The PDK used here is ASAP7 with modified .lib files: the timing, capacitance and power values were changed, while the .lef, .gds and wire RC files are unchanged. All results below are for the modified .lib, and differ from what the original PDK gives.

File: src/rtl/nibble_serial_adder.sv
// Nibble-serial WIDTH-bit adder: one adder_4bit reused LSB nibble first.
// Define OVERFLOW_FLAG_EN to add the signed-overflow output ovf.
module adder_4bit (
  input  logic [3:0] a,
  input  logic [3:0] b,
  input  logic       cin,
  output logic [3:0] sum,
  output logic       cout
);
  assign {cout, sum} = {1'b0, a} + {1'b0, b} + {4'b0, cin};
endmodule

module nibble_serial_adder #(
  parameter int WIDTH = 16
) (
  input  logic             clk,
  input  logic             rst,
  input  logic             in_valid,
  output logic             in_ready,
  input  logic [WIDTH-1:0] a,
  input  logic [WIDTH-1:0] b,
  input  logic             cin,
  output logic             out_valid,
  input  logic             out_ready,
  output logic [WIDTH-1:0] sum,
  output logic             cout
`ifdef OVERFLOW_FLAG_EN
  ,
  output logic             ovf
`endif
);
  localparam int NIBBLES = WIDTH / 4;
  localparam int CW = (NIBBLES > 1) ? $clog2(NIBBLES) : 1;
  localparam logic [CW-1:0] LAST = CW'(NIBBLES - 1);

  generate
    if ((WIDTH % 4) != 0 || WIDTH < 4) begin : g_bad_width
      $error("nibble_serial_adder: WIDTH must be a multiple of 4 and >= 4");
    end
  endgenerate

  typedef enum logic [1:0] {IDLE, RUN, DONE} state_t;

  state_t           state;
  logic [WIDTH-1:0] a_sh;
  logic [WIDTH-1:0] b_sh;
  logic             carry;
  logic [CW-1:0]    cnt;
  logic [3:0]       nib_sum;
  logic             nib_cout;
  logic [WIDTH+3:0] sum_cat;
  logic [WIDTH-1:0] sum_nxt;
`ifdef OVERFLOW_FLAG_EN
  logic             a_msb;
  logic             b_msb;
`endif

  adder_4bit u_add (
    .a    (a_sh[3:0]),
    .b    (b_sh[3:0]),
    .cin  (carry),
    .sum  (nib_sum),
    .cout (nib_cout)
  );

  // New nibble enters at the top; after NIBBLES shifts it is fully aligned.
  assign sum_cat = {nib_sum, sum};
  assign sum_nxt = sum_cat[WIDTH+3:4];

  always_ff @(posedge clk or posedge rst) begin
    if (rst) begin
      state     <= IDLE;
      in_ready  <= 1'b1;
      out_valid <= 1'b0;
      sum       <= '0;
      cout      <= 1'b0;
      cnt       <= '0;
      a_sh      <= '0;
      b_sh      <= '0;
      carry     <= 1'b0;
`ifdef OVERFLOW_FLAG_EN
      a_msb     <= 1'b0;
      b_msb     <= 1'b0;
      ovf       <= 1'b0;
`endif
    end else begin
      case (state)
        IDLE: begin
          if (in_valid) begin
            a_sh     <= a;
            b_sh     <= b;
            carry    <= cin;
            cnt      <= '0;
            state    <= RUN;
            in_ready <= 1'b0;
`ifdef OVERFLOW_FLAG_EN
            a_msb    <= a[WIDTH-1];
            b_msb    <= b[WIDTH-1];
`endif
          end
        end
        RUN: begin
          a_sh  <= a_sh >> 4;
          b_sh  <= b_sh >> 4;
          sum   <= sum_nxt;
          carry <= nib_cout;
          cnt   <= cnt + CW'(1);
          if (cnt == LAST) begin
            state     <= DONE;
            out_valid <= 1'b1;
            cout      <= nib_cout;
`ifdef OVERFLOW_FLAG_EN
            ovf <= (a_msb == b_msb) && (nib_sum[3] != a_msb);
`endif
          end
        end
        DONE: begin
          if (out_ready) begin
            state     <= IDLE;
            out_valid <= 1'b0;
            in_ready  <= 1'b1;
          end
        end
        default: begin
          state     <= IDLE;
          in_ready  <= 1'b1;
          out_valid <= 1'b0;
        end
      endcase
    end
  end
endmodule
File: config.mk
export PLATFORM = asap7
export DESIGN_NAME = nibble_serial_adder
export DESIGN_NICKNAME = d
export VERILOG_FILES = /design/src/rtl/nibble_serial_adder.sv
export SDC_FILE = /design/constraint.sdc
export NUM_CORES = 1
export LEC_CHECK = 0
export BC_NLDM_LIB_FILES = /design/modified/asap7sc7p5t_AO_RVT_FF_nldm_211120.lib /design/modified/asap7sc7p5t_INVBUF_RVT_FF_nldm_220122.lib /design/modified/asap7sc7p5t_OA_RVT_FF_nldm_211120.lib /design/modified/asap7sc7p5t_SIMPLE_RVT_FF_nldm_211120.lib /design/modified/asap7sc7p5t_SEQ_RVT_FF_nldm_220123.lib
export BUFFER_PORTS_ARGS = -buffer_cell BUFx3_ASAP7_75t_R
export CAP_MARGIN = 20
export CORE_MARGIN = 1.5
export CORE_UTILIZATION = 45
export CORNER = BC
export DETAILED_ROUTE_END_ITERATION = 10
export MAX_ROUTING_LAYER = M5
export PLACE_DENSITY = 0.68
export SYNTH_ARGS = -nofsm -noshare
export SYNTH_HDL_FRONTEND = slang
export SYNTH_SLANG_ARGS = --single-unit
File: constraint.sdc
# times in ps, capacitances in fF
create_clock -name clk -period 440 [get_ports clk]
set_input_delay 22 -clock clk [delete_from_list [all_inputs] [get_ports clk]]
set_output_delay 22 -clock clk [all_outputs]
set_load 5 [all_outputs]
File: asap7_excerpts/config.mk
# Some lines of asap7/config.mk
# A value set with ?= is a default, which the design's own settings replace.
export DONT_USE_CELLS          = *x1p*_ASAP7* *xp*_ASAP7*
export DONT_USE_CELLS          += SDF* ICG*
export MIN_ROUTING_LAYER       ?= M2
export MIN_CLK_ROUTING_LAYER   ?= M4
export MAX_ROUTING_LAYER       ?= M7
File: asap7_excerpts/tech.lef
# Some lines of asap7/lef/asap7_tech_1x_201209.lef
LAYER M1
  TYPE ROUTING ;
  DIRECTION VERTICAL ;
  PITCH 0.036 ;
  WIDTH 0.018 ;
END M1
LAYER M2
  TYPE ROUTING ;
  DIRECTION HORIZONTAL ;
  WIDTH 0.018 ;
  PITCH 0.045 0.036 ;
END M2
LAYER M3
  TYPE ROUTING ;
  DIRECTION VERTICAL ;
  PITCH 0.036 ;
  WIDTH 0.018 ;
END M3
LAYER M4
  TYPE ROUTING ;
  DIRECTION HORIZONTAL ;
  PITCH 0.048 ;
  WIDTH 0.024 ;
END M4
LAYER M5
  TYPE ROUTING ;
  DIRECTION VERTICAL ;
  PITCH 0.048 ;
  WIDTH 0.024 ;
END M5
LAYER M6
  TYPE ROUTING ;
  DIRECTION HORIZONTAL ;
  PITCH 0.064 ;
  WIDTH 0.032 ;
END M6
LAYER M7
  TYPE ROUTING ;
  DIRECTION VERTICAL ;
  PITCH 0.064 ;
  WIDTH 0.032 ;
  TYPE ROUTING ;
  DIRECTION VERTICAL ;
END M7
# Some lines of asap7/lef/asap7sc7p5t_28_R_1x_220121a.lef
SITE asap7sc7p5t
  CLASS CORE ;
  SIZE 0.054 BY 0.270 ;
END asap7sc7p5t
File: asap7_excerpts/setRC.tcl
# Some lines of asap7/setRC.tcl
# kohm/um and fF/um, for estimates until the routed wires are extracted.
set_layer_rc -layer M2 -resistance 4.62311E-02 -capacitance 1.84542E-01
set_layer_rc -layer M3 -resistance 3.63251E-02 -capacitance 1.53955E-01
set_layer_rc -layer M4 -resistance 2.03083E-02 -capacitance 1.89434E-01
set_layer_rc -layer M5 -resistance 1.93005E-02 -capacitance 1.71593E-01
set_layer_rc -layer M6 -resistance 1.18619E-02 -capacitance 1.76146E-01
set_layer_rc -layer M7 -resistance 1.25311E-02 -capacitance 1.47030E-01
set_wire_rc -signal -resistance 3.23151E-02 -capacitance 1.73323E-01
set_wire_rc -clock -resistance 5.13971E-02 -capacitance 1.44549E-01
File: asap7_excerpts/modified/cells.lib
/* modified .lib (not the original values) */
/* Excerpt of the modified library that the flow read. It holds, for a selection of cell families,
   the type with the most instances after synthesis of the first run. It also covers part of the
   worst setup path after synthesis of the first run. Some of that path's arcs have their delay
   table, with only the index points near the path's slews and loads. Of an arc's conditions, only
   those that set its delay on the path are kept. The other tables are samples, cut to their first
   index points. Units and nominal conditions, the same in each file, are given once. Other cells,
   attributes and tables are omitted. */
/* /design/modified/asap7sc7p5t_AO_RVT_FF_nldm_211120.lib (modified) */
library (asap7sc7p5t_AO_RVT_FF_nldm_211120) {
  delay_model : table_lookup;
  capacitive_load_unit (1,ff);
  leakage_power_unit : "1pW";
  time_unit : "1ps";
  voltage_unit : "1V";
  input_threshold_pct_fall : 50;
  input_threshold_pct_rise : 50;
  nom_voltage : 0.77;
  output_threshold_pct_fall : 50;
  output_threshold_pct_rise : 50;
  slew_lower_threshold_pct_fall : 10;
  slew_lower_threshold_pct_rise : 10;
  slew_upper_threshold_pct_fall : 90;
  slew_upper_threshold_pct_rise : 90;
  lu_table_template (delay_template_7x7_x1) {
    variable_1 : input_net_transition;
    variable_2 : total_output_net_capacitance;
  }
  power_lut_template (power_template_7x7_x1) {
    variable_1 : input_transition_time;
    variable_2 : total_output_net_capacitance;
  }
  cell (AO21x1_ASAP7_75t_R) {
    area : 0.08748;
    pin (Y) {
      direction : output;
      function : "(A1 * A2) + (B)";
      timing () {
        related_pin : "B";
        timing_sense : positive_unate;
        timing_type : combinational;
        when : "(!A1 * A2)";
        cell_rise (delay_template_7x7_x1) {
          index_1 ("5, 10");
          index_2 ("0.72, 1.44, 2.88");
          values ( \
            "15.8248, 19.0909, 25.0853", \
            "18.1027, 21.3258, 27.339" \
          );
        }
      }
    }
    pin (A1) {
      direction : input;
      capacitance : 0.539407;
    }
    pin (A2) {
      direction : input;
      capacitance : 0.551731;
    }
    pin (B) {
      direction : input;
      capacitance : 0.551983;
    }
  }
  cell (AOI21x1_ASAP7_75t_R) {
    area : 0.11664;
    leakage_power () {
      value : 52.5152;
    }
    pin (Y) {
      direction : output;
      function : "(!A1 * !B) + (!A2 * !B)";
      internal_power () {
        related_pin : "B";
        when : "(!A1 * !A2)";
        rise_power (power_template_7x7_x1) {
          index_1 ("5, 10, 20");
          index_2 ("0.36, 0.72");
          values ( \
            "0.230608, 0.234003", \
            "0.226727, 0.228611", \
            "0.229741, 0.230415" \
          );
        }
      }
    }
    pin (A1) {
      direction : input;
      capacitance : 1.07862;
    }
    pin (A2) {
      direction : input;
      capacitance : 0.9481;
    }
    pin (B) {
      direction : input;
      capacitance : 1.08021;
    }
  }
}
/* /design/modified/asap7sc7p5t_INVBUF_RVT_FF_nldm_220122.lib (modified) */
library (asap7sc7p5t_INVBUF_RVT_FF_nldm_211120) {
  lu_table_template (delay_template_7x7_x1) {
    variable_1 : input_net_transition;
    variable_2 : total_output_net_capacitance;
  }
  cell (BUFx2_ASAP7_75t_R) {
    area : 0.0729;
    leakage_power () {
      value : 40.8799;
    }
    pin (Y) {
      direction : output;
      function : "A";
      timing () {
        related_pin : "A";
        timing_sense : positive_unate;
        timing_type : combinational;
        cell_rise (delay_template_7x7_x1) {
          index_1 ("5, 10, 20");
          index_2 ("1.44, 2.88");
          values ( \
            "18.8645, 22.2643", \
            "21.1312, 24.5224", \
            "25.1483, 28.5183" \
          );
        }
      }
    }
    pin (A) {
      direction : input;
      capacitance : 0.502027;
    }
  }
  cell (INVx1_ASAP7_75t_R) {
    area : 0.04374;
    leakage_power () {
      value : 26.093;
    }
    pin (Y) {
      direction : output;
      function : "!A";
      timing () {
        related_pin : "A";
        timing_sense : negative_unate;
        timing_type : combinational;
        cell_fall (delay_template_7x7_x1) {
          index_1 ("10, 20, 40, 80");
          index_2 ("1.44, 2.88");
          values ( \
            "8.73038, 12.5067", \
            "11.1762, 15.7948", \
            "14.3184, 20.5637", \
            "18.1775, 26.4231" \
          );
        }
      }
    }
    pin (A) {
      direction : input;
      capacitance : 0.594833;
    }
  }
}
/* /design/modified/asap7sc7p5t_OA_RVT_FF_nldm_211120.lib (modified) */
library (asap7sc7p5t_OA_RVT_FF_nldm_211120) {
  lu_table_template (delay_template_7x7_x1) {
    variable_1 : input_net_transition;
    variable_2 : total_output_net_capacitance;
  }
  cell (OA211x2_ASAP7_75t_R) {
    area : 0.11664;
    leakage_power () {
      value : 83.5012;
    }
    pin (Y) {
      direction : output;
      function : "(A1 * B * C) + (A2 * B * C)";
      timing () {
        related_pin : "A1";
        timing_sense : positive_unate;
        timing_type : combinational;
        cell_rise (delay_template_7x7_x1) {
          index_1 ("5, 10");
          index_2 ("1.44, 2.88, 5.76");
          values ( \
            "32.7167, 37.5915, 45.6428", \
            "35.116, 39.8291, 47.9191" \
          );
        }
      }
    }
    pin (A1) {
      direction : input;
      capacitance : 0.633164;
    }
    pin (A2) {
      direction : input;
      capacitance : 0.66739;
    }
    pin (B) {
      direction : input;
      capacitance : 0.51131;
    }
    pin (C) {
      direction : input;
      capacitance : 0.523295;
    }
  }
}
/* /design/modified/asap7sc7p5t_SIMPLE_RVT_FF_nldm_211120.lib (modified) */
library (asap7sc7p5t_SIMPLE_RVT_FF_nldm_250407) {
  lu_table_template (delay_template_7x7) {
    variable_1 : input_net_transition;
    variable_2 : total_output_net_capacitance;
  }
  power_lut_template (power_template_7x7) {
    variable_1 : input_transition_time;
    variable_2 : total_output_net_capacitance;
  }
  cell (AND2x2_ASAP7_75t_R) {
    area : 0.08748;
    pin (Y) {
      direction : output;
      function : "(A * B)";
      timing () {
        related_pin : "B";
        timing_sense : positive_unate;
        timing_type : combinational;
        cell_rise (delay_template_7x7) {
          index_1 ("5, 10");
          index_2 ("1.44, 2.88");
          values ( \
            "13.825, 16.2108", \
            "15.207, 17.5825" \
          );
        }
      }
    }
    pin (A) {
      direction : input;
      capacitance : 0.480698;
    }
    pin (B) {
      direction : input;
      capacitance : 0.490459;
    }
  }
  cell (AND3x1_ASAP7_75t_R) {
    area : 0.08748;
    cell_leakage_power : 43.848;
    leakage_power () {
      value : 43.848;
    }
    pin (Y) {
      direction : output;
      function : "(A * B * C)";
    }
    pin (A) {
      direction : input;
      capacitance : 0.555324;
    }
    pin (B) {
      direction : input;
      capacitance : 0.52058;
    }
    pin (C) {
      direction : input;
      capacitance : 0.548604;
    }
  }
  cell (FAx1_ASAP7_75t_R) {
    area : 0.20412;
    cell_leakage_power : 69.8064;
    leakage_power () {
      value : 69.8064;
    }
    pin (CON) {
      direction : output;
      function : "(!A * !B) + (!A * !CI) + (!B * !CI)";
      timing () {
        related_pin : "B";
        timing_sense : negative_unate;
        timing_type : combinational;
        when : "(!A * CI)";
        cell_rise (delay_template_7x7) {
          index_1 ("10, 20");
          index_2 ("0.72, 1.44");
          values ( \
            "23.0039, 28.4923", \
            "27.1635, 32.6509" \
          );
        }
      }
    }
    pin (SN) {
      direction : output;
      function : "(A * B * !CI) + (A * !B * CI) + (!A * B * CI) + (!A * !B * !CI)";
    }
    pin (A) {
      direction : input;
      capacitance : 2.39064;
    }
    pin (B) {
      direction : input;
      capacitance : 2.62312;
    }
    pin (CI) {
      direction : input;
      capacitance : 1.93201;
    }
  }
  cell (NAND2x1_ASAP7_75t_R) {
    area : 0.08748;
    cell_leakage_power : 41.623;
    leakage_power () {
      value : 41.623;
    }
    pin (Y) {
      direction : output;
      function : "(!A) + (!B)";
      timing () {
        related_pin : "A";
        timing_sense : negative_unate;
        timing_type : combinational;
        cell_rise (delay_template_7x7) {
          index_1 ("5, 10, 20");
          index_2 ("0.72, 1.44, 2.88");
          values ( \
            "9.46103, 11.9038, 16.6521", \
            "11.4607, 13.918, 18.6987", \
            "14.999, 17.9229, 22.8921" \
          );
        }
      }
    }
    pin (A) {
      direction : input;
      capacitance : 1.03582;
    }
    pin (B) {
      direction : input;
      capacitance : 1.03733;
    }
  }
  cell (NOR2x1_ASAP7_75t_R) {
    area : 0.08748;
    cell_leakage_power : 20.1841;
    leakage_power () {
      value : 20.1841;
    }
    pin (Y) {
      direction : output;
      function : "(!A * !B)";
      timing () {
        related_pin : "A";
        timing_sense : negative_unate;
        timing_type : combinational;
        cell_rise (delay_template_7x7) {
          index_1 ("5, 10");
          index_2 ("0.72, 1.44, 2.88");
          values ( \
            "11.7382, 15.0063, 21.3983", \
            "13.8466, 17.219, 23.643" \
          );
        }
      }
    }
    pin (A) {
      direction : input;
      capacitance : 1.20928;
    }
    pin (B) {
      direction : input;
      capacitance : 1.22565;
    }
  }
  cell (OR3x1_ASAP7_75t_R) {
    area : 0.08748;
    cell_leakage_power : 37.1314;
    leakage_power () {
      value : 37.1314;
    }
    pin (Y) {
      direction : output;
      function : "(A) + (B) + (C)";
      timing () {
        related_pin : "A";
        timing_sense : positive_unate;
        timing_type : combinational;
        cell_rise (delay_template_7x7) {
          index_1 ("5, 10, 20");
          index_2 ("0.72, 1.44, 2.88");
          values ( \
            "12.2822, 14.8413, 19.6379", \
            "14.0124, 16.5747, 21.3806", \
            "16.3757, 18.975, 23.8466" \
          );
        }
      }
      internal_power () {
        related_pin : "C";
        rise_power (power_template_7x7) {
          index_1 ("5, 10, 20");
          index_2 ("0.72, 1.44, 2.88");
          values ( \
            "0.333884, 0.34481, 0.353778", \
            "0.325572, 0.33426, 0.344551", \
            "0.317775, 0.325544, 0.33512" \
          );
        }
      }
    }
    pin (A) {
      direction : input;
      capacitance : 0.542567;
    }
    pin (B) {
      direction : input;
      capacitance : 0.508945;
    }
    pin (C) {
      direction : input;
      capacitance : 0.536402;
    }
  }
  cell (TIEHIx1_ASAP7_75t_R) {
    area : 0.04374;
    cell_leakage_power : 0.605392;
    leakage_power () {
      value : 0.605392;
    }
    pin (H) {
      direction : output;
      function : "1";
    }
  }
  cell (XNOR2x2_ASAP7_75t_R) {
    area : 0.16038;
    cell_leakage_power : 67.9206;
    leakage_power () {
      value : 67.9206;
    }
    pin (Y) {
      direction : output;
      function : "(A * B) + (!A * !B)";
      timing () {
        related_pin : "B";
        timing_sense : non_unate;
        timing_type : combinational;
        cell_rise (delay_template_7x7) {
          index_1 ("5, 10, 20, 40, 80");
          index_2 ("1.44, 2.88");
          values ( \
            "19.0636, 21.2003", \
            "20.4431, 22.5733", \
            "22.9194, 25.0482", \
            "26.305, 28.4359", \
            "31.1941, 33.3361" \
          );
        }
      }
    }
    pin (A) {
      direction : input;
      capacitance : 1.29869;
    }
    pin (B) {
      direction : input;
      capacitance : 1.21721;
    }
  }
}
/* /design/modified/asap7sc7p5t_SEQ_RVT_FF_nldm_220123.lib (modified) */
library (asap7sc7p5t_SEQ_RVT_FF_nldm_220123) {
  lu_table_template (delay_template_7x7) {
    variable_1 : input_net_transition;
    variable_2 : total_output_net_capacitance;
  }
  power_lut_template (passive_power_template_7x1) {
    variable_1 : input_transition_time;
  }
  cell (DFFASRHQNx1_ASAP7_75t_R) {
    area : 0.37908;
    leakage_power () {
      value : 102.962;
    }
    pin (QN) {
      direction : output;
      function : "IQN";
      timing () {
        related_pin : "CLK";
        timing_sense : non_unate;
        timing_type : rising_edge;
        cell_rise (delay_template_7x7) {
          index_1 ("5, 10");
          index_2 ("1.44, 2.88, 5.76");
          values ( \
            "46.5472, 53.2512, 64.3809", \
            "48.3011, 55.0084, 66.1358" \
          );
        }
      }
    }
    pin (CLK) {
      direction : input;
      capacitance : 0.432711;
      internal_power () {
        when : "(!D * !RESETN * !SETN * !QN)";
        rise_power (passive_power_template_7x1) {
          index_1 ("5, 10, 20");
          values ( \
            "0.30105, 0.296694, 0.292475" \
          );
        }
      }
    }
    pin (D) {
      direction : input;
      capacitance : 0.536149;
    }
    pin (RESETN) {
      direction : input;
      capacitance : 0.690502;
    }
    pin (SETN) {
      direction : input;
      capacitance : 1.00144;
    }
    ff (IQN,IQNN) {
      clear : "!SETN";
      clocked_on : "CLK";
      next_state : "!D";
      preset : "!RESETN";
    }
  }
}
# results with the modified .lib
# After elaboration in Yosys (flattened, before gate mapping)
# Cells that the tools add are included.
# word_totals
register_bits,56
wordCells,45
output_inout_bits,19
inputBits,37
# op_classes
addsub,3
muxes,18
n_eq_ne,6
n_bitwise,2
reduce_logical,7
# ops
cell,n
16-bit case mux with 2 select lines,2
16-bit two-way mux,2
3-bit AND reduction,3
2-bit two-way mux,4
2-bit inequality test (second input constant),3
1-bit case mux with 3 select lines,2
2-bit case mux with 3 select lines,1
4-bit by 4-bit adder with 5-bit output,1
5-bit by 1-bit adder with 5-bit output,1
1-bit two-way mux,5
2-bit == test (second input constant),2
2-bit case mux with 2 select lines,1
2-bit AND reduction,2
2-bit by 1-bit adder with 2-bit output (second input constant),1
2-bit by 1-bit == test with 1-bit output (second input constant),1
2-bit logical NOT,1
1-bit inverter,2
1-bit case mux with 2 select lines,1
2-bit nonzero test,1

# Logic depth before layout (Yosys ltp)
# Gate-level depths: netlist of the first run.
# logic_depth
word_depth,3
ltp_mapped,9
ltp_nobuf,9

# Modules after synthesis
# A second synthesis of the first run with hierarchy kept.
# unflattened
cells_unflattened,283
area_unflattened_um2,42.078
# modules_own_cells
module,n_inst,cells_per_inst,area_each_um2,seq_area_each_um2
nibble_serial_adder,1,269,40.270,21.228
adder_4bit,1,14,1.808,0.000

# Least setup slack after synthesis of the first run
# No wires, ideal clock.
# synth_path
kind,register to register
start,register b_sh[0]
end,register sum[15]
path_stages_with_launch,10
path_buffers,0
period_less_slack_ps,274.7
setup_ps,17.3
arrival_time_ps,257.3
path_slack_ps,165.3
required_ps,422.7
path_cell_list,DFFASRHQNx1 INVx1 FAx1 INVx1 FAx1 FAx1 XNOR2x2 XNOR2x2 AND2x2 AO21x1
# synth_via
elab_chain_len,2
# synth_lines
element,line,rtl
start: declaration,46,logic [WIDTH-1:0] b_sh;
start signal: assignment,104,b_sh <= b_sh >> 4;
4-bit by 4-bit adder with 5-bit output,10,"assign {cout, sum} = {1'b0, a} + {1'b0, b} + {4'b0, cin};"
5-bit by 1-bit adder with 5-bit output,10,
end signal: assignment,105,sum <= sum_nxt;
end: declaration,25,"output logic [WIDTH-1:0] sum,"
# No other way between the ends.
# A chain may end at the register's enable or synchronous reset.

# Worst setup path in the final report of the first run
# Ends and elaborated chain as after synthesis.

# Cells and area after synthesis of the first run, for the excerpt's cell types
# synth_cell_usage
cell,n,total_area_um2
INVx1,62,2.712
DFFASRHQNx1,56,21.228
OR3x1,38,3.324
AOI21x1,25,2.916
OA211x2,25,2.916
BUFx2,17,1.239
AO21x1,6,0.525
NAND2x1,5,0.437
AND3x1,4,0.350
FAx1,3,0.612
AND2x2,3,0.262
XNOR2x2,2,0.321
NOR2x1,1,0.087
TIEHIx1,1,0.044
types not in the excerpt (9),41,4.680
all cells,289,41.655

# Slew, load and delay along the worst setup path after synthesis of the first run
# No wires, ideal clock.
# synth_path_start
kind,register to register
launch_clock_arrival_ps,0.0
# synth_path_arcs
cell,arc,edges,input_transition_ps,load_cap_fF,arc_delay_ps,out_arrival_ps
DFFASRHQNx1,CLK->QN,rise->rise,0.0,1.66,45.8,45.8
INVx1,A->Y,rise->fall,22.8,2.62,15.6,61.4
FAx1,B->CON,fall->rise,19.5,0.59,26.0,87.4
INVx1,A->Y,rise->fall,35.6,1.93,15.6,103.1
FAx1,CI->CON,fall->rise,19.3,3.19,43.5,146.6
FAx1,CI->CON,rise->fall,72.8,1.10,36.8,183.4
XNOR2x2,B->Y,fall->rise,48.8,1.22,27.1,210.4
XNOR2x2,B->Y,rise->rise,8.9,0.49,18.7,229.2
AND2x2,B->Y,rise->rise,6.0,0.55,12.6,241.8
AO21x1,B->Y,rise->rise,6.2,0.54,15.5,257.3
# synth_path_end
arrival_time_ps,257.3
required_ps,422.7
path_slack_ps,165.3

# results with the modified .lib
==> results by group, run 1 <==
Floorplan
  – Die Ht: 12.6 µm
  – Core area: 90.3 µm²
  – Die width: 12.6 µm
  – DIE AREA: 159 µm²
  – Row cnt: 35
  – Starting density of the core: 46.1%
  – I/O pin total: 56

Final layout
  – Layout fillers: 527
  – Share of cells above drive strength 1: 36.7%
  – P&R area growth vs syn: 27.0%
  – Number of diodes: 0
  – Final net count: 468

Clock network
  – CTS Root Cell: BUFx2
  – Clk Latency, worst-skew pair: 63 ps
  – Sink Count: 56
  – H-tree depth: 2
  – CTS Buffer Depth: 2
  – Cts bufs inserted: 5
  – Clock slew at reported path FFs: 48 ps
  – TritonCTS clock tree: built
  – Post-CTS sizing: 0

Route
  – Vias per cell: 6.03
  – Pre-Repair DR Iteration Count: 3
  – Post-route ant nets: 0
  – Wire per inst: 1.59 µm
  – DRT iter0 DRCs: 108
  – Routed vias: 3001
  – Post-route DRC: 0
  – WL final: 794 µm

Global routing
  – GRT overflow: 0
  – Vias in the first global route: 2922
  – Tot GR Track Use: 8.02%
  – First-pass GRT wire length: 1.32 mm
  – Pin count of the biggest net entering global routing: 46

Synthesis
  – FFs w/ async S/R, synth: 100%
  – Yosys top cell area share: 51.0%
  – Area leader, netlist: DFFASRHQNx1
  – Top post-synthesis cells by area: DFFASRHQNx1 51%, OR3x1 8.0%, AOI21x1 7.0%, OA211x2 7.0%, INVx1 6.5%
  – Synth warnings: 1
  – Yosys cell types: 23
  – Synth Cell Area: 41.7 µm²
  – Register area share after synthesis: 51.0%
  – Cell count after synthesis: 289
  – Commonest cells post-synth: 62 x INVx1, 56 x DFFASRHQNx1, 38 x OR3x1
  – Synth Register Bits: 56
  – Syn avg cell area: 0.144 µm²
  – Ys flop type: DFFASRHQNx1
  – Most frequent cell after synthesis: INVx1

Worst setup path
  – Worst setup SP type: flop
  – R2R cell count: 9
  – R2r setup slk: 143 ps
  – CP max FO: 2
  – Critical path type: reg2reg
  – CP dominant cell by count: FAx1
  – Slowest stage cell, crit path: DFFASRHQNx1
  – Crit-path cells: INVx1 -> FAx1 -> INVx1 -> FAx1 -> FAx1 -> XNOR2x2 -> XNOR2x2 -> AND2x2 -> AO21x1
  – CP max stage delay: 59 ps
  – Data arrival, critical path: 343 ps
  – Crit end category: flop
  – Worst R2R End: sum[15]
  – Worst EP required: 486 ps
  – Reg2reg start: b_sh[0]

Hold path
  – Worst Hold Path EP: a_sh[6]
  – HP Class: in2reg
  – Hold Path Cell Cnt: 4
  – Hold_sp: a[6]

Pwr
  – P per Cell Area: 20100 nW/µm²
  – Sequential share of power: 34.4%
  – Switching pwr: 467 µW
  – Max VDD drop: 5.07 mV
  – Design Power: 1060 µW
  – Static Leak: 0.0137 µW
  – Comb power frac: 59.3%
  – Net switching fraction of the power: 43.9%
  – Internal cell power: 596 µW
  – Clock power share: 6.3%

Placement
  – Number of buffers added on ports: 55
  – RD Place Congestion: 0.582
  – Final HPWL DP: 557 µm

Timing
  – Final Hold Viols: 0
  – Setup TNS: 0 ps
  – Fin crit share: 67.5%
  – Min cycle time layout: 297 ps
  – Final Skew: 6.49 ps
  – Final Setup Violations: 0
  – Final hold slack: 2.09 ps
  – Fin. max-slew vios: 0
  – RSZ-0062 raised after global routing: false
  – Least-Margin Pin Slew: 184 ps
  – Rel. slew slack: 42.4%
  – Fmax: 3.37 GHz

Run
  – Max-cap violations: 0

Status
  – Run status: complete, no violations
power groups by stage:
stage | registers, µW | clock network, µW | logic [µW]
floorplan | 353 | 0 | 575
global placement | 371 | 0 | 622
detailed placement | 373 | 0 | 627
CTS | 367 | 69.1 | 633
global route | 373 | 72.4 | 664
finish | 366 | 67.0 | 630
layout by cell type (no fill, tap or decap), drive strengths merged:
master and n:
OAI21 3, AND3 4, AO32 2, OA211 25
BUF 105, AOI21 25, INV 65, AOI22 1
NOR2 1, NAND2 5, FA 3, OA21 18
OR3 38, XNOR2 2, AO21 6, MAJ 1
DFFASRHQN 56, AO22 9, TIEHI 56, AND2 3
flip-flops by register name, summed over array words and instances (netlist names):
name	flops
a_sh	16
b_sh	16
carry	1
cnt	2
cout	1
in_ready	1
out_valid	1
state	2
sum	16
through the flow:
| step | cells | cell area [µm²] | utilization [%] | setup slack, ps |
|---|---|---|---|---|
| 2_1_floorplan | 344 | 44.1 | - | 165 |
| 3_3_place_gp | 451 | 49.4 | 54.7 | 157 |
| 3_5_place_dp | 451 | 49.4 | 54.7 | 152 |
| 4_1_cts | 495 | 52.7 | 58.3 | 142 |
| 5_1_grt | 498 | 52.9 | 58.5 | 130 |
| 6_report | 498 | 52.9 | 58.5 | 143 |
worst max-delay path by stage:
stage | startpoint | slack, ps | end | cells after the start
after floorplan | b_sh[0] | 165 | sum[15] | 9
after global placement | state[1] | 157 | b_sh[0] | 3
after detailed placement | b_sh[0] | 152 | carry | 8
after CTS | state[1] | 142 | a_sh[6] | 3
after global routing | state[1] | 130 | a_sh[6] | 3
final | b_sh[0] | 143 | sum[15] | 9
metal layers:
layer  track usage [%]  up-vias  wire [µm]
M3                12.2      133        387
M4                1.69       43         48
M6                   -        0          0
M5                2.78        0         52
M2                13.5     1660        306
M7                   -        -          0
M1                   -     1165          -
worst max-delay path: cells and delay by family, from the launching register on:
kind	cells	cell delay [ps]
buffers and inverters	2	32
and+or+nand+nor	1	13
DFF	1	59
xor gates and xnor gates	2	46
AOI/OAI and AO/OA	1	17
adders and majority gates	3	112
layout make-up:
cell class / instances / area, µm² / share of cell area [%]
tie: 56 / 2.45 / 4.63
inverter: 63 / 2.81 / 5.32
timing repair buffer: 100 / 8.16 / 15.4
clock inverter: 2 / 0.190 / 0.358
sequential: 56 / 21.2 / 40.1
tap: 70 / 2.04 / 3.86
multi-input combinational: 146 / 15.6 / 29.6
clock buffer: 5 / 0.365 / 0.689
timing repair:
action | in CTS | in global routing
hold buffers | 37 | 3
hold endpoints to repair | 47 | 3
setup buffers | 0 | 0
logic make-up after synthesis:
family	Yosys count	share of synthesized area, %
simple gates	51	10.7
xor+xnor	2	0.770
other cells	1	0.105
compound gates	89	24.3
fa+ha+maj	4	1.79
buf+inv	86	11.4
flops	56	51.0
No activity file was read; power rests on OpenSTA's default activity.
==> inputs of run 2 (changes only) <==
Settings changed: ABC_AREA set to 1, PLACE_DENSITY 0.68 to 0.67.
Clock period 440 ps to 308 ps, I/O delays scaled along.
# results with the modified .lib
==> run 2 against run 1 <==
  * Register-to-register slack got worse by 120 ps
  * Area after synthesis increased by 3.7%
  * Sequential share of layout area decreased by 3.1 points
==> results by group, run 2 <==
Route
  – Routed vias: 3154 (+5.1%)
  – Post-route ant nets: 0 (unchanged)
  – Vias per cell: 5.59 (-7.2%)
  – Pre-Repair DR Iteration Count: 4 (+1)
  – Wire per inst: 1.54 µm (-3.6%)
  – Post-route DRC: 0 (unchanged)
  – DRT iter0 DRCs: 99 (-8.3%)
  – WL final: 867 µm (+9.2%)

Synthesis
  – Area leader, netlist: DFFASRHQNx1
  – Cell count after synthesis: 315 (+9.0%)
  – Synth Register Bits: 56 (unchanged)
  – Register area share after synthesis: 49.2% (-1.8 points)
  – FFs w/ async S/R, synth: 100% (unchanged)
  – Top post-synthesis cells by area: DFFASRHQNx1 49%, NAND2x1 13%, AND3x1 9.5%, AOI21x1 7.0%, INVx1 6.0%
  – Most frequent cell after synthesis: NAND2x1
  – Synth Cell Area: 43.2 µm² (+3.7%)
  – Commonest cells post-synth: 62 x NAND2x1, 59 x INVx1, 56 x DFFASRHQNx1
  – Synth warnings: 1 (unchanged)
  – Syn avg cell area: 0.137 µm² (-4.9%)
  – Yosys top cell area share: 49.2% (-1.8 points)
  – Yosys cell types: 22 (-4.3%)
  – Ys flop type: DFFASRHQNx1

Pwr
  – Net switching fraction of the power: 48.6% (+4.7 points)
  – Sequential share of power: 33.6% (-0.8 points)
  – Static Leak: 0.0161 µW (+18%)
  – Max VDD drop: 6.78 mV (+34%)
  – Switching pwr: 741 µW (+59%)
  – Clock power share: 7.1% (+0.8 points)
  – Internal cell power: 783 µW (+31%)
  – P per Cell Area: 26600 nW/µm² (+32%)
  – Comb power frac: 59.3% (about the same)

Worst setup path
  – Worst setup SP type: flop
  – Crit-path cells: INVx1 -> FAx1 -> INVx1 -> FAx1 -> FAx1 -> AND3x1 -> AO21x1
  – Slowest stage cell, crit path: FAx1
  – CP dominant cell by count: FAx1
  – Crit end category: flop
  – Worst EP required: 356 ps (-130 ps)
  – CP max stage delay: 67 ps (+9 ps)
  – Data arrival, critical path: 333 ps (-9 ps)
  – Critical path type: reg2reg
  – CP max FO: 3 (+1)

Clock network
  – Sink Count: 56 (unchanged)
  – Postcts setup bufs: 0 (unchanged)
  – CTS Root Cell: BUFx2
  – H-tree depth: 2 (unchanged)
  – TritonCTS clock tree: built
  – CTS Buffer Depth: 2 (unchanged)
  – Post-CTS sizing: 0 (unchanged)
  – Clk Latency, worst-skew pair: 63 ps (about the same)
  – Cts bufs inserted: 5 (unchanged)
  – Clock slew at reported path FFs: 49 ps (about the same)

Final layout
  – Finished layout cell area: 57.3 µm² (+8.4%)
  – Leading cell types in the layout, fill and taps excluded: 76 x BUFx2, 62 x NAND2x1, 60 x BUFx3
  – Commonest non-fill, non-tap cell in the layout: BUFx2
  – Number of diodes: 0 (unchanged)
  – Largest regs: a_sh: 16 flops, b_sh: 16 flops, sum: 16 flops
  – P&R area growth vs syn: 32.7%
  – Final net count: 533 (+14%)
  – Share of cells above drive strength 1: 31.8% (-4.9 points)

Global routing
  – First-pass GRT wire length: 1.41 mm (+6.7%)
  – Tot GR Track Use: 8.46% (+0.44 points)
  – Pin count of the biggest net entering global routing: 34 (-26%)
  – Vias in the first global route: 3100 (+6.1%)
  – GRT overflow: 0 (unchanged)

Timing
  – RSZ-0062 raised after global routing: false
  – Final Setup Violations: 0 (unchanged)
  – Min cycle time layout: 285 ps (-11.9 ps)
  – Setup TNS: 0 ps (unchanged)
  – Fin. max-slew vios: 0 (unchanged)
  – Rel. slew slack: 64.4% (+22 points)
  – Least-Margin Pin Slew: 114 ps (-70.2 ps)
  – Final Hold Viols: 0 (unchanged)
  – Fmax: 3.51 GHz (+4.2%)
  – Fin crit share: 92.6% (+25 points)
  – Final Skew: 6.84 ps (+0.351 ps)

Floorplan
  – Die Ht: 12.8 µm (+1.4%)
  – I/O pin total: 56 (unchanged)
  – Row cnt: 35 (unchanged)
  – Starting density of the core: 46.8% (+0.64 points)
  – Core area: 92.4 µm² (+2.3%)
  – DIE AREA: 164 µm² (+2.8%)
  – Die width: 12.8 µm (+1.4%)

Placement
  – Post-DP Area: 51.5 µm² (+4.1%)
  – Final HPWL DP: 605 µm (+8.7%)
  – Number of buffers added on ports: 55 (unchanged)
  – RD Place Congestion: 0.556 (-4.5%)

Status
  – Run status: complete, no violations

Hold path
  – HP Class: in2reg

Run
  – Max-cap violations: 0 (unchanged)
==> run 2: per-stage QoR <==
step	util, %	power [µW]	std cells	hold slack (ps)	setup slack (ps)
2_1_floorplan	-	1300	370	12.7	41.1
3_3_place_gp	55.7	1400	486	31.2	35.7
3_5_place_dp	55.7	1410	486	31.3	30.5
4_1_cts	61.3	1530	555	0.145	20.9
5_1_grt	62.0	1590	564	0.302	10.0
6_report	62.0	1520	564	1.32	22.8
==> run 2: worst paths after layout <==
kind / endpoint / slack [ps] / startpoint / cells past startpoint
worst min register to register: a_sh[9] / 48 / a_sh[9] / 1
min in group asynchronous: in_ready / 12 / rst / 5
max in group asynchronous: b_sh[7] / 230 / rst / 6
worst max-delay path: sum[14] / 23 / b_sh[0] / 7
worst min-delay path: a_sh[11] / 1 / a[11] / 5
worst max register to register: sum[14] / 23 / b_sh[0] / 7
==> run 2: layout make-up <==
type / count / area (µm²)
Multi-Input combinational cell: 180 / 17.4
Clock buffer: 7 / 0.671
Tie cell: 56 / 2.45
Tap cell: 70 / 2.04
Timing Repair Buffer: 132 / 10.6
Clock inverter: 1 / 0.0729
Fill cell: 511 / 35.1
Sequential cell: 56 / 21.2
Inverter: 62 / 2.81
==> run 2: layer usage <==
metal  track usage (%)  wire length, µm
M7                   -                0
M6                   -                0
M5                2.11               36
M4                1.50               65
M3                14.0              445
M2                13.9              320
==> run 2: power by group through the flow <==
stage / registers (µW) / logic [µW] / clock network [µW]
after floorplan: 506 / 791 / 0
after global placement: 518 / 878 / 0
after detailed placement: 520 / 887 / 0
after CTS: 512 / 906 / 109
after global routing: 521 / 956 / 116
final: 512 / 904 / 109
==> run 2: cell families (layout without fill, tap and decap cells) <==
logic type      Yosys count  after routing  synth area share [%]
compound gates           56             56                  13.5
other cells               1             56                 0.101
simple gates            119            119                  24.6
buf+inv                  78            202                  10.5
flops                    56             56                  49.2
fa+ha+maj                 3              3                  1.42
xor+xnor                  2              2                 0.743
==> run 2: what timing repair did <==
item,in CTS,in global routing
hold endpoints to repair,47,9
endpoints found under the setup margin,0,0
hold buffers,61,9
==> run 2: worst max-delay path: cells and delay by family, from the launching register on <==
family          cells  cell delay, ps
buf+inv             2              32
fa+ha+maj           3             144
compound gates      1              17
simple gates        1              20
flops               1              59
==> inputs of run 3 (changes only) <==
Clock period 308 ps to 270 ps, I/O delays scaled along.
# results with the modified .lib
==> run 3 against run 2 <==
  * Utilization rose by 1.8 points
  * Sequential power rose by 14%
  * Critical path type unchanged
  * Die area did not move
  * Final area rose by 2.9%
  * Setup slack got worse by 19 ps
  * Highest routed layer unchanged
  * Clock skew fell by 1.1 ps
  * Critical path depth rose by 3
  * Non-clock buffer count rose by 16
  * Wire length fell by 0.12%
==> results by group, run 3 (synthesized netlist as in run 2, its figures left out) <==
Status
  – Run status: complete, no violations

Floorplan
  – Starting density of the core: 46.8% (unchanged)
  – DIE AREA: 164 µm² (unchanged)
  – Die Ht: 12.8 µm (unchanged)
  – Die width: 12.8 µm (unchanged)
  – I/O pin total: 56 (unchanged)
  – Core area: 92.4 µm² (unchanged)
  – Row cnt: 35 (unchanged)

Worst setup path
  – Worst R2R End: carry
  – CP max stage delay: 59 ps (-8 ps)
  – CP max FO: 2 (-1)
  – Critical path type: reg2reg
  – Crit-path cells: INVx2 -> FAx1 -> INVx1 -> FAx1 -> BUFx3 -> NAND2x1 -> NAND2x1 -> NAND2x2 -> NAND3x1 -> NAND2x1
  – CP dominant cell by count: NAND2x1
  – Crit end category: flop
  – Worst EP required: 316 ps (-40 ps)
  – Slowest stage cell, crit path: DFFASRHQNx1
  – R2r setup slk: 3 ps (-19 ps)
  – R2R cell count: 10 (+3)
  – Worst setup SP type: flop
  – Reg2reg start: a_sh[0]
  – Data arrival, critical path: 312 ps (-21 ps)

Timing
  – Final Hold Viols: 0 (unchanged)
  – Fin crit share: 98.8% (+6.2 points)
  – Fin worst setup slack: 3.33 ps (-19.4 ps)
  – Least-Margin Pin Slew: 110 ps (-3.61 ps)
  – Final Skew: 5.76 ps (-1.08 ps)
  – Rel. slew slack: 65.5% (+1.1 points)
  – Fmax: 3.75 GHz (+7.0%)
  – Fin. max-slew vios: 0 (unchanged)
  – RSZ-0062 raised after global routing: true
  – Min cycle time layout: 267 ps (-18.6 ps)
  – Setup TNS: 0 ps (unchanged)
  – Final Setup Violations: 0 (unchanged)

Route
  – WL M3: 448 µm (+0.67%)
  – Routed length on M2: 329 µm (+2.8%)
  – WL final: 866 µm (-0.12%)
  – Pre-Repair DR Iteration Count: 3 (-1)
  – Detail Route M4 WL: 58 µm (-11%)
  – Post-route DRC: 0 (unchanged)
  – Highest Signal Layer: M5
  – Routed vias: 3223 (+2.2%)
  – Vias per cell: 5.56 (-0.63%)
  – Wire per inst: 1.49 µm (-2.9%)
  – DRT iter0 DRCs: 53 (-46%)
  – Post-route ant nets: 0 (unchanged)

Final layout
  – Commonest non-fill, non-tap cell in the layout: BUFx2
  – Final net count: 549 (+3.0%)
  – Leading cell types in the layout, fill and taps excluded: 86 x BUFx2, 64 x BUFx3, 61 x NAND2x1
  – Number of diodes: 0 (unchanged)
  – Largest regs: a_sh: 16 flops, b_sh: 16 flops, sum: 16 flops
  – Share of cells above drive strength 1: 34.5% (+2.7 points)
  – P&R area growth vs syn: 36.5%
  – Final non-filler cell total: 580 (+2.8%)
  – Layout fillers: 540 (+5.7%)

Global routing
  – GRT overflow: 0 (unchanged)
  – Vias in the first global route: 3188 (+2.8%)
  – Tot GR Track Use: 8.67% (+0.21 points)
  – First-pass GRT wire length: 1.45 mm (+2.8%)
  – Pin count of the biggest net entering global routing: 34 (unchanged)

Clock network
  – TritonCTS clock tree: built
  – CTS Root Cell: BUFx2
  – CTS Buffer Depth: 2 (unchanged)
  – Cts bufs inserted: 5 (unchanged)
  – Clock slew at reported path FFs: 46 ps (-3 ps)
  – H-tree depth: 2 (unchanged)
  – Clk Latency, worst-skew pair: 62 ps (about the same)
  – Sink Count: 56 (unchanged)

Pwr
  – Max VDD drop: 8.47 mV (+25%)
  – P per Cell Area: 30200 nW/µm² (+14%)
  – Static Leak: 0.0167 µW (+3.7%)

Run
  – Max-cap violations: 0 (unchanged)

Hold path
  – Hold_sp: a[0]
  – Hold Path Cell Cnt: 5 (unchanged)
  – Worst Hold Path EP: a_sh[0]
  – HP Class: in2reg

Placement
  – Dpl ws: 5.59 ps (-24.9 ps)
  – Cell count after placement: 489 (+0.62%)
  – RD Place Congestion: 0.573 (+3.0%)
  – Final HPWL DP: 599 µm (-1.0%)
  – Number of buffers added on ports: 55 (unchanged)
-- run 3: changes by cell type in the layout (fill, tap and decap cells not counted), sizes merged --
cell / change
BUF: +17
INV: -1
-- run 3: worst max path at each step --
stage	from	endpoint	slack [ps]	cells after the start
final	a_sh[0]	carry	3	10
after floorplan	b_sh[0]	sum[14]	3	7
after global routing	a_sh[0]	carry	-7	11
after CTS	b_sh[0]	sum[14]	2	7
after global placement	b_sh[0]	sum[14]	10	7
after detailed placement	b_sh[0]	sum[14]	6	7
-- run 3: per-layer routing --
metal	GRT usage (%)	up-vias
M2	14.7	1742
M5	1.82	0
M6	-	0
M7	-	-
M3	14.1	145
M4	1.77	38
M1	-	1298
-- run 3: repair_timing --
item	CTS	global route
gates resized for setup	2	1
endpoints found under the hold margin	53	1
setup buffers	2	0
pin swaps	2	2
hold buffers	80	1
endpoints found under the setup margin	3	3
-- run 3: stage by stage --
stage	hold slack (ps)	cell area [µm²]	util, %	power, µW
finish	1.92	58.9	63.8	1780
global route	0.505	58.9	63.8	1870
CTS	0.359	58.9	63.7	1790
detailed placement	29.7	51.8	56.1	1620
global placement	29.3	51.8	56.1	1600
floorplan	10.8	45.6	-	1480
-- run 3: area by class of cell --
type,count,area (µm²),area share [%]
Multi-Input combinational cell,180,17.4,29.6
Timing Repair Buffer,148,11.9,20.3
Tap cell,70,2.04,3.46
Sequential cell,56,21.2,36.0
Inverter,62,2.84,4.82
Clock buffer,8,1.01,1.71
Tie cell,56,2.45,4.16
-- run 3: where the power goes --
| part | internal [µW] | switching, µW | total (µW) |
|---|---|---|---|
| sequential | 487 | 98.5 | 585 |
| clock | 55.3 | 87.7 | 143 |
| combinational | 386 | 666 | 1050 |
-- run 3: critical path: cells and delay by family (launching register included) --
family | cells | cell delay (ps)
adders and majority gates | 2 | 57
buffers and inverters | 3 | 65
and+or+nand+nor | 5 | 68
DFF | 1 | 59
